### config.mk
export PLATFORM = asap7
export DESIGN_NAME = alu_acc_sequencer
export DESIGN_NICKNAME = d
export VERILOG_FILES = /design/src/rtl/alu_acc_sequencer.sv
export SDC_FILE = /design/constraint.sdc
export NUM_CORES = 1
export LEC_CHECK = 0
export BUFFER_PORTS_ARGS = -buffer_cell BUFx2_ASAP7_75t_R
export CAP_MARGIN = 20
export CORE_ASPECT_RATIO = 0.9
export CORE_UTILIZATION = 36
export CORNER = WC
export CTS_CLUSTER_SIZE = 30
export DETAILED_ROUTE_END_ITERATION = 8
export GPL_TIMING_DRIVEN = 0
export PLACE_DENSITY = 0.73
export SYNTH_ARGS = -nofsm -noshare
export SYNTH_HDL_FRONTEND = slang
export SYNTH_SLANG_ARGS = --single-unit
### constraint.sdc
# times in ps, capacitances in fF
create_clock -name clk -period 330 [get_ports clk]
set_input_delay 33 -clock clk [delete_from_list [all_inputs] [get_ports clk]]
set_output_delay 33 -clock clk [all_outputs]
set_load 2 [all_outputs]
### src/rtl/alu_acc_sequencer.sv
// alu_acc_sequencer: command-driven accumulator stage feeding an external ALU, with repeat and result handshake
module alu_acc_sequencer #(
    parameter int WIDTH = 8,
    parameter int REP_W = 4
) (
    input  logic             clk,
    input  logic             rst,
    input  logic             cmd_valid,
    output logic             cmd_ready,
    input  logic             cmd_load,
    input  logic [2:0]       cmd_oper,
    input  logic [WIDTH-1:0] cmd_operand,
    input  logic             cmd_use_cy,
    input  logic [REP_W-1:0] cmd_repeat,
    output logic [WIDTH-1:0] alu_a,
    output logic [WIDTH-1:0] alu_b,
    output logic [2:0]       alu_oper,
    output logic             alu_c_in,
    input  logic [WIDTH-1:0] alu_sum,
    input  logic             alu_c_out,
    output logic             res_valid,
    input  logic             res_ready,
    output logic [WIDTH-1:0] res_data,
    output logic             res_carry,
    output logic             res_zero
);
    typedef enum logic [1:0] {IDLE, EXEC, DONE} state_t;

    state_t             state_q, state_d;
    logic [WIDTH-1:0]   acc_q, acc_d;
    logic               carry_q, carry_d;
    logic [REP_W-1:0]   count_q, count_d;
    logic [2:0]         oper_q, oper_d;
    logic [WIDTH-1:0]   operand_q, operand_d;
    logic               use_cy_q, use_cy_d;
    logic               load_q, load_d;

    assign cmd_ready = (state_q == IDLE);
    assign res_valid = (state_q == DONE);
    assign alu_a     = acc_q;
    assign alu_b     = operand_q;
    assign alu_oper  = oper_q;
    assign alu_c_in  = use_cy_q & carry_q;
    assign res_data  = acc_q;
    assign res_carry = carry_q;
    assign res_zero  = (acc_q == '0);

    // state and datapath registers; reset aborts any command in flight
    always_ff @(posedge clk or posedge rst) begin
        if (rst) begin
            state_q   <= IDLE;
            acc_q     <= '0;
            carry_q   <= 1'b0;
            count_q   <= '0;
            oper_q    <= '0;
            operand_q <= '0;
            use_cy_q  <= 1'b0;
            load_q    <= 1'b0;
        end else begin
            state_q   <= state_d;
            acc_q     <= acc_d;
            carry_q   <= carry_d;
            count_q   <= count_d;
            oper_q    <= oper_d;
            operand_q <= operand_d;
            use_cy_q  <= use_cy_d;
            load_q    <= load_d;
        end
    end

    // next-state: latch command in IDLE, iterate ALU in EXEC, hold result in DONE
    always_comb begin
        state_d   = state_q;
        acc_d     = acc_q;
        carry_d   = carry_q;
        count_d   = count_q;
        oper_d    = oper_q;
        operand_d = operand_q;
        use_cy_d  = use_cy_q;
        load_d    = load_q;
        case (state_q)
            IDLE: begin
                if (cmd_valid) begin
                    oper_d    = cmd_oper;
                    operand_d = cmd_operand;
                    use_cy_d  = cmd_use_cy;
                    load_d    = cmd_load;
                    count_d   = cmd_repeat;
                    state_d   = EXEC;
                end
            end
            EXEC: begin
                acc_d   = load_q ? operand_q : alu_sum;
                carry_d = load_q ? 1'b0 : alu_c_out;
                if (load_q || count_q == '0) begin
                    count_d = '0;
                    state_d = DONE;
                end else begin
                    count_d = count_q - REP_W'(1);
                end
            end
            DONE: begin
                if (res_ready) state_d = IDLE;
            end
            default: state_d = IDLE;
        endcase
    end
endmodule
### Word-level counts from Yosys, hierarchy flattened

Index checks and enable logic that the tools add are counted.
Widths: inputs -> output; s select.

* logic and storage cells: 32
* register bits after elaboration: 28
* bits of input ports: 30
* output and inout bits: 32

* mux-type cells: 9
* bitwise operators: 1
* eq/ne operators: 5
* add/subtract/negate cells: 1
* reductions and logical operators: 8

Operator list (count)
* $logic_not 8->1: 1
* $mux 4: 2
* $mux 8: 1
* $pmux 4 s2: 1
* $mux 2: 3
* $pmux 2 s3: 1
* $logic_not 4->1: 1
* $ne 2x2->1 const B: 2
* $reduce_and 2->1: 2
* $sub 4x1->4 const B: 1
* $reduce_and 3->1: 1
* $eq 2x1->1 const B: 1
* $eq 2x2->1 const B: 1
* $logic_not 2->1: 1
* $ne 2x1->1 const B: 1
* $reduce_bool 2->1: 1
* $and 1x1->1: 1
* $logic_or 1x1->1: 1
* $mux 1: 1

### Logic depth before layout (Yosys ltp)

Gate-level depths: netlist of run 1.

* word-level depth: 4
* mapped depth: 6
* mapped depth without buffers: 4

### Least setup slack after synthesis of run 1

OpenSTA, ideal clock, no wires.

* path kind: flip-flop to flip-flop
* from: register count_q[1]
* to: register count_q[1]
* required time: 291.7 ps
* arrival: 296.0 ps
* setup time: 38.3 ps
* clock period less this slack: 334.3 ps
* buffers on the path: 0
* cell stages (with the launch flop): 5
* path slack: -4.3 ps
* path through: DFFASRHQNx1 -> AND4x1 -> OR4x1 -> OA211x2 -> AOI21x1

* word-level cells in the longest chain between the ends: 4
* elaborated cells on any way between the ends: 5
* those cells by class: add/sub (1); mux (2); reduce/logical (2)

Ends and longest elaborated chain
* start, declared: RTL line 32 `logic [REP_W-1:0] count_q, count_d;`
* start signal, assigned: RTL line 63 `count_q <= count_d;`
* parallel branches: the longest is 2 deep, another holds $sub 4x1->4
* $mux 4 *: RTL line 95 `if (load_q || count_q == '0) begin`
* $pmux 4 s2 *: RTL line 81 `case (state_q)`

Every way passes the cells marked *.
A chain may end at the register's enable or synchronous reset.

### Worst setup path after layout of run 1

* from: register acc_q[1], in the netlist alu_a[1]
* to: output res_zero

* word-level cells in the longest chain between the ends: 1

Ends and longest elaborated chain
* start, declared: RTL line 30 `logic [WIDTH-1:0] acc_q, acc_d;`
* start signal, assigned: RTL line 52 `acc_q <= '0;`
* start signal, assigned: RTL line 61 `acc_q <= acc_d;`
* $logic_not 8->1: RTL line 46 `assign res_zero = (acc_q == '0);`
* end, declared: RTL line 25 `output logic res_zero`

No other way between the ends.

==> results of run 1 <==
layer usage:
metal	part of all wire, %	vias up	wire length (µm)	GRT usage (%)
M1	-	819	-	-
M2	36	1096	196	14.4
M3	49	115	268	13.0
M4	9.1	29	50	2.46
M5	6.2	0	34	3.35
M6	0	0	0	0
M7	0	-	0	0
worst max path at each step:
| stage | cells after the start | startpoint | end | slack (ps) |
|---|---|---|---|---|
| after floorplan | 4 | count_q[1] | count_q[1] | -0.8 |
| after global placement | 4 | count_q[1] | count_q[1] | -15 |
| after detailed placement | 4 | count_q[1] | count_q[1] | -16 |
| after CTS | 3 | alu_a[7] | res_zero | -27 |
| after global routing | 3 | alu_a[1] | res_zero | -35 |
| final | 3 | alu_a[1] | res_zero | -26 |
registers in the layout (all words and copies together) (netlist names):
register   flops
alu_oper       3
res_carry      1
load_q         1
state_q        2
use_cy_q       1
count_q        4
alu_b          8
alu_a          8
where the power goes:
part	leakage, nW	total [mW]	internal [mW]	switching (mW)
registers	72.2	0.162	0.139	0.0234
clock network	3.89	0.0324	0.00857	0.0238
logic	309	0.383	0.213	0.170
synthesized netlist by cell type:
master	n	share of area, %
AND2x2	3	1.2
AND3x1	3	1.2
AND4x1	2	0.94
AND5x1	1	0.54
AO21x1	14	5.6
AO21x2	1	0.47
AO221x1	1	0.67
AO22x1	1	0.60
AO32x1	1	0.54
AOI21x1	11	5.9
AOI22x1	1	0.67
BUFx2	11	3.7
BUFx3	2	0.81
BUFx4f	2	1.1
BUFx6f	1	0.67
DFFASRHQNx1	28	49
INVx1	27	5.4
INVx2	2	0.54
NAND2x1	13	5.2
NOR2x1	2	0.81
OA211x2	10	5.4
OA21x2	13	6.1
OAI21x1	2	1.1
OR2x2	1	0.40
OR4x1	1	0.47
TIEHIx1	1	0.20
XNOR2x2	1	0.74
through the flow:
stage | worst slack, ps | std cells | hold WS, ps
3_3_place_gp | -15.4 | 296 | 71.2
4_1_cts | -26.7 | 350 | 0.0791
3_5_place_dp | -15.8 | 297 | 56.3
2_1_floorplan | -0.754 | 183 | 45.8
5_1_grt | -35.4 | 379 | 3.08
6_report | -25.7 | 379 | 5.74
repair_timing:
| action | in CTS | in global routing |
|---|---|---|
| gates cloned | 0 | 2 |
| pin swaps | 5 | 5 |
| hold buffers | 38 | 7 |
| endpoints found under the setup margin | 15 | 33 |
| hold endpoints to repair | 36 | 5 |
| gates resized for setup | 22 | 33 |
| setup buffers | 11 | 22 |
worst max-delay path, stage by stage (launching register included):
cell and delay, ps:
DFFASRHQNx1 104, AND4x1 49, AND5x1 62, BUFx3 30
final cells by class:
| cell class | count | share of cell area [%] |
|---|---|---|
| Multi-Input combinational cell | 83 | 24.0 |
| Tie cell | 28 | 3.33 |
| Sequential cell | 28 | 28.9 |
| Timing Repair Buffer | 141 | 30.9 |
| Clock buffer | 3 | 0.595 |
| Clock inverter | 1 | 0.198 |
| Tap cell | 52 | 4.13 |
| Buffer | 14 | 4.01 |
| Inverter | 29 | 3.97 |
logic make-up after synthesis:
logic type,after synthesis,share of synthesized area [%]
xor gates and xnor gates,1,0.739
buffers and inverters,45,12.2
DFF,28,48.9
and+or+nand+nor,26,10.8
AOI/OAI and AO/OA,55,27.1
other,1,0.202
==> impl_metrics.ini, run 1 <==
[floorplanning]
io_pins = 62
die_h_um = 9.36
start_util_pct = 37.9
die_w_um = 10.2
rows = 26
coreArea_um2 = 57.2
die_area_um2 = 95.3

[status]
status = finished, violations left
violations = setup timing

[timing]
fin_tns_setup_ps = -94.7
hold_viol = 0
rsz0062_at_grt = true
final-max-slew-violation-count = 0
setup_viol = 9
tightestPinTransition_ps = 83.3
finClkSkew_ps = 8.03
maxSlewHeadroom_pct = 74.0
min_period_ps = 356
fin_ws_ps = -25.7
period_share_pct = 108
fmaxAchievable_mhz = 2810

[critical_path]
critPathMaxFanout = 2
cp-end-kind = output pin
critical_path.startpoint_type = register
ff2ff_path_depth = 4
cp_data_required_time_ps = 297
cp.arrival_ps = 323
worstReg2RegStart = count_q[0]
r2r-end = count_q[1]
rrSetupSlack_ps = -15
criticalPathCategory = register to output pin

[clock_tree]
clk_root_buffer_cell = BUFx2
clock_path_buffers = 2
insertion_delay_ps = 77
cts_sinks = 28
clk_pin_slew_ps = 74
cts_max_level = 1
cts_buffers = 3
cts_tree = built

[placement]
place_area_um2 = 29.1
routabilityCongestion = 0.495
dp_hpwl_um = 389
port-buffer-count = 61

[layout]
mostFrequentLayoutCells = 130 x BUFx2, 28 x DFFASRHQNx1, 28 x TIEHIx1
fin_nets = 358
drive_gt1_share_pct = 60.6
mostFrequentLayoutCell = BUFx2
fin_area_um2 = 36.7
antenna_cells = 0
multi_input_area_um2 = 8.82
post-route-util_pct = 64.2
regArea_um2 = 10.6
final.fill_count = 325
area_growth_pct = 69.4

[synth]
ys.warnings.count = 1
synth.avg_cell_area_um2 = 0.139
synthCells = 156
synth_cell_types = 27
synth.ff_latch_count = 28
synth_area_um2 = 21.7
yosysSeqAreaShare_pct = 48.9

[run]
maxCapViolations = 0

[global_route]
grt_pass1_vias = 1868
globalRouteOverflowTotal = 0
grt_pass1_wl_um = 819
track_usage_pct = 6.75
grt_max_degree = 18

[route]
wirelength_um = 549
drt-initial-drc-count = 29
num_vias = 2059
dr.pass1.iters = 2
vias_per_cell = 5.43
routedWlPerCell_um = 1.45
antenna_left = 0
route.detailed.drc = 0

[power_and_ir_drop]
leakage_nw = 385
power_density_nw_per_um2 = 15700
ir_worst_vdd_mv = 3.88
power_uw = 577

[min_path]
hp-class = input port to asynchronous set/reset pin
No activity file was read; power rests on OpenSTA's default activity.
==> run 2, diff against run 1 <==
--- a/config.mk
+++ b/config.mk
@@ -7,13 +7,15 @@
 export LEC_CHECK = 0
 export BUFFER_PORTS_ARGS = -buffer_cell BUFx2_ASAP7_75t_R
 export CAP_MARGIN = 20
+export CELL_PAD_IN_SITES_DETAIL_PLACEMENT = 0
+export CELL_PAD_IN_SITES_GLOBAL_PLACEMENT = 1
 export CORE_ASPECT_RATIO = 0.9
-export CORE_UTILIZATION = 36
+export CORE_UTILIZATION = 35
 export CORNER = WC
 export CTS_CLUSTER_SIZE = 30
 export DETAILED_ROUTE_END_ITERATION = 8
 export GPL_TIMING_DRIVEN = 0
-export PLACE_DENSITY = 0.73
+export PLACE_DENSITY = 0.86
 export SYNTH_ARGS = -nofsm -noshare
 export SYNTH_HDL_FRONTEND = slang
 export SYNTH_SLANG_ARGS = --single-unit
==> constraint.sdc (replaced) <==
# times in ps, capacitances in fF
create_clock -name clk -period 330 [get_ports clk]
set_input_delay 33 -clock clk [delete_from_list [all_inputs] [get_ports clk]]
set_output_delay 33 -clock clk [all_outputs]
set_load 5 [all_outputs]
==> impl_metrics.ini, run 2 (same netlist as run 1, synthesis figures left out) <==
[status]
status = finished, violations left
violations = setup timing

[power_and_ir_drop]
power_density_nw_per_um2 = 17100
clockPowerShare_pct = 5.1
swShare_pct = 42.3
leakage_nw = 379
p_switching_uw = 265
power_frac_comb_pct = 69.1
power_frac_seq_pct = 25.8
ir_worst_vdd_mv = 4.28
p_int_uw = 360

[route]
drt-initial-drc-count = 35
antenna_left = 0
num_vias = 2008
routedWlPerCell_um = 1.39
wirelength_um = 527
dr.pass1.iters = 2
vias_per_cell = 5.28
route.detailed.drc = 0

[clock_tree]
cts_sinks = 28
cts_max_level = 1
insertion_delay_ps = 77
clock_path_buffers = 2
clk_root_buffer_cell = BUFx2
clk_pin_slew_ps = 74
cts_tree = built
cts_buffers = 3

[floorplanning]
rows = 27
coreArea_um2 = 60.2
start_util_pct = 36.0
die_w_um = 10.3
die_area_um2 = 97.5
io_pins = 62
die_h_um = 9.47

[critical_path]
criticalPathCategory = register to output pin
cp_data_required_time_ps = 297
critPathMaxFanout = 2
ff2ff_path_depth = 5
critical_path.startpoint_type = register
r2r-end = count_q[1]
cp-end-kind = output pin
cp.arrival_ps = 322
rrSetupSlack_ps = -6
worstReg2RegStart = state_q[0]

[timing]
setup_viol = 7
final-max-slew-violation-count = 0
fin_ws_ps = -24.6
min_period_ps = 355
rsz0062_at_grt = true
maxSlewHeadroom_pct = 74.5
fin_tns_setup_ps = -75.6
fmaxAchievable_mhz = 2820
tightestPinTransition_ps = 81.6
hold_viol = 0
finClkSkew_ps = 8.33
period_share_pct = 107

[layout]
fin_nets = 357
area_growth_pct = 68.4
mostFrequentLayoutCell = BUFx2
drive_gt1_share_pct = 60.1
final.fill_count = 354
fin_cells = 380
fin_area_um2 = 36.5
mostFrequentLayoutCells = 128 x BUFx2, 28 x DFFASRHQNx1, 28 x TIEHIx1
antenna_cells = 0

[placement]
port-buffer-count = 61
dp_cells = 299
place_area_um2 = 29.1
routabilityCongestion = 0.516
pre_cts_ws_ps = -16.9
dp_hpwl_um = 365

[global_route]
grt_pass1_vias = 1883
grt_max_degree = 18
track_usage_pct = 6.36
globalRouteOverflowTotal = 0
grt_pass1_wl_um = 805

[min_path]
hp-class = input port to register
hold_start = cmd_load
whs_path_depth = 3
worst_hold_path.endpoint = load_q

[run]
maxCapViolations = 0
-- run 2: power by group through the flow --
stage / registers (mW) / logic (mW) / clock network, mW
floorplan: 0.167 / 0.255 / 0
global placement: 0.171 / 0.321 / 0
detailed placement: 0.172 / 0.324 / 0
CTS: 0.162 / 0.384 / 0.0323
global route: 0.164 / 0.449 / 0.0339
finish: 0.161 / 0.432 / 0.0319
-- run 2: what timing repair did --
item,in CTS,in global routing
hold buffers,30,13
endpoints found under the setup margin,19,33
resized for setup,29,23
endpoints found under the hold margin,36,12
gates cloned,0,2
pin swaps,2,8
setup buffers,16,18
-- run 2: through the flow --
stage	utilization [%]	hold slack (ps)	power (mW)
global route	60.7	0.676	0.647
detailed placement	48.4	56.2	0.496
CTS	55.8	0.233	0.578
finish	60.7	3.47	0.625
floorplan	-	45.8	0.422
global placement	48.0	72.3	0.493
-- run 2: final cells by class --
class / count / area (µm²) / share of cell area (%)
Timing Repair Buffer: 139 / 11.2 / 30.6
Sequential cell: 28 / 10.6 / 29.1
Multi-Input combinational cell: 83 / 8.82 / 24.1
Tap cell: 54 / 1.57 / 4.31
Buffer: 15 / 1.43 / 3.91
Inverter: 29 / 1.40 / 3.83
Tie cell: 28 / 1.22 / 3.35
Clock buffer: 3 / 0.219 / 0.599
Clock inverter: 1 / 0.0729 / 0.200
-- run 2: worst max path at each step --
stage | start | endpoint | slack, ps | depth (start not counted)
3_3_place_gp | count_q[1] | count_q[1] | -14 | 4
6_report | alu_a[1] | res_zero | -25 | 3
5_1_grt | alu_a[0] | res_zero | -40 | 3
4_1_cts | alu_a[7] | res_zero | -34 | 3
2_1_floorplan | count_q[1] | count_q[1] | -0.8 | 4
3_5_place_dp | count_q[1] | count_q[1] | -17 | 4
-- run 2: worst max-delay path: stages, from the launching register on --
cell and delay [ps]:
DFFASRHQNx1 103, AND4x1 49, AND5x1 55, BUFx3 38
-- run 2: per-layer routing --
layer	GRT usage (%)	wire length [µm]
M2	12.9	192
M3	13.4	266
M4	1.71	36
M5	2.96	31
M6	0	0
M7	0	0
==> run 3, diff against run 2 <==
--- a/config.mk
+++ b/config.mk
@@ -16,6 +16,7 @@
 export DETAILED_ROUTE_END_ITERATION = 8
 export GPL_TIMING_DRIVEN = 0
 export PLACE_DENSITY = 0.86
+export SETUP_SLACK_MARGIN = 2.0
 export SYNTH_ARGS = -nofsm -noshare
 export SYNTH_HDL_FRONTEND = slang
 export SYNTH_SLANG_ARGS = --single-unit
==> impl_metrics.ini, run 3 (same netlist as run 1, synthesis figures left out) <==
[status]
status = finished, violations left
violations = setup timing

[layout]
drive_gt1_share_pct = 59.9
mostFrequentLayoutCell = BUFx2
fin_nets = 355
mostFrequentLayoutCells = 126 x BUFx2, 28 x DFFASRHQNx1, 28 x TIEHIx1
post-route-util_pct = 60.5
fin_area_um2 = 36.5
antenna_cells = 0
final.fill_count = 358
area_growth_pct = 68.0

[clock_tree]
cts_buffers = 3
cts_tree = built
clk_pin_slew_ps = 74
clk_root_buffer_cell = BUFx2
cts_sinks = 28
cts_max_level = 1
insertion_delay_ps = 77
clock_path_buffers = 2

[timing]
final-max-slew-violation-count = 0
fmaxAchievable_mhz = 2830
rsz0062_at_grt = true
fin_ws_ps = -24.0
tightestPinTransition_ps = 82.0
min_period_ps = 354
setup_viol = 7
finClkSkew_ps = 8.31
maxSlewHeadroom_pct = 74.4
hold_viol = 0
period_share_pct = 107

[critical_path]
cp_cell_sequence = AND4x1, AND5x1, BUFx3
slowest_delay_ps = 102
ff2ff_path_depth = 5
critical_path.startpoint_type = register
cp-end-kind = output pin
criticalPathCategory = register to output pin
cp_data_required_time_ps = 297
critical_path_buf_inv_count = 1
worstReg2RegStart = state_q[0]
critPathMaxFanout = 2
cp_top_family = simple AND/OR/NAND/NOR gates
rrSetupSlack_ps = -5
crit_slowest_cell = DFFASRHQNx1
cp.arrival_ps = 321
r2r-end = count_q[1]

[route]
drt-initial-drc-count = 39
dr.pass1.iters = 2
antenna_left = 0
route.detailed.drc = 0
wirelength_um = 521
routedWlPerCell_um = 1.38
num_vias = 2010
vias_per_cell = 5.32

[min_path]
hold_start = cmd_operand[2]
worst_hold_path.endpoint = alu_b[2]
whs_path_depth = 3
hp-class = input port to register

[floorplanning]
io_pins = 62
rows = 27
coreArea_um2 = 60.2
die_h_um = 9.47
die_area_um2 = 97.5
die_w_um = 10.3
start_util_pct = 36.0

[global_route]
grt_pass1_vias = 1873
grt_max_degree = 18
grt_pass1_wl_um = 803
track_usage_pct = 6.34
globalRouteOverflowTotal = 0

[placement]
place_area_um2 = 29.1
routabilityCongestion = 0.516
pre_cts_ws_ps = -16.9
dp_hpwl_um = 365
port-buffer-count = 61

[power_and_ir_drop]
leakage_nw = 379
power_density_nw_per_um2 = 17100
ir_worst_vdd_mv = 4.26

[run]
maxCapViolations = 0
-- run 3: cell count changes in the layout (fill, tap and decap cells not counted), sizes merged --
cell  before  now
BUF      157  155
-- run 3: how the worst max path moves through the flow --
stage | startpoint | endpoint | slack, ps | cells after the start
after floorplan | count_q[1] | count_q[1] | -0.8 | 4
after global placement | count_q[1] | count_q[1] | -14 | 4
after detailed placement | count_q[1] | count_q[1] | -17 | 4
after CTS | alu_a[7] | res_zero | -27 | 3
after global routing | alu_a[0] | res_zero | -40 | 3
final | alu_a[1] | res_zero | -24 | 3
-- run 3: where the power goes --
group          switching (mW)  leakage, nW  internal, mW  total, mW
Clock                  0.0234         3.89       0.00855     0.0319
Combinational           0.218          303         0.213      0.432
Sequential             0.0225         72.2         0.139      0.161
Total                   0.264          379         0.360      0.625
-- run 3: routing by layer --
| layer | GRT usage [%] | vias to the layer above | routed length (µm) |
|---|---|---|---|
| M7 | 0 | - | 0 |
| M6 | 0 | 0 | 0 |
| M5 | 2.96 | 0 | 32 |
| M4 | 1.71 | 31 | 35 |
| M3 | 13.3 | 112 | 260 |
| M2 | 12.9 | 1054 | 192 |
| M1 | - | 813 | - |
-- run 3: final cells by class --
cell class,instances,area [µm²],share of cell area (%)
timing repair buffer,138,11.2,30.6
sequential,28,10.6,29.1
multi-input combinational,83,8.82,24.2
tap,54,1.57,4.32
inverter,29,1.40,3.84
buffer,14,1.36,3.72
tie,28,1.22,3.36
clock buffer,3,0.219,0.600
clock inverter,1,0.0729,0.200
-- run 3: what timing repair did --
item / in CTS / in global routing
setup endpoints to repair: 23 / 34
resized for setup: 30 / 23
hold buffers: 30 / 12
setup buffers: 20 / 13
gates cloned: 0 / 2
hold endpoints to repair: 36 / 11
pin swaps: 3 / 7
-- run 3: stage by stage --
step	setup TNS, ps	cells	power (mW)	hold slack (ps)
final	-73.8	378	0.625	2.30
after detailed placement	-135	299	0.496	56.2
after floorplan	-1.05	183	0.422	45.8
after global placement	-106	298	0.493	72.3
after CTS	-94.8	353	0.585	0.233
after global routing	-195	378	0.647	0.00781
-- run 3: tightest hold or removal path, stage by stage --
cell,delay (ps)
BUFx2,23
BUFx2,27
OA21x2,35
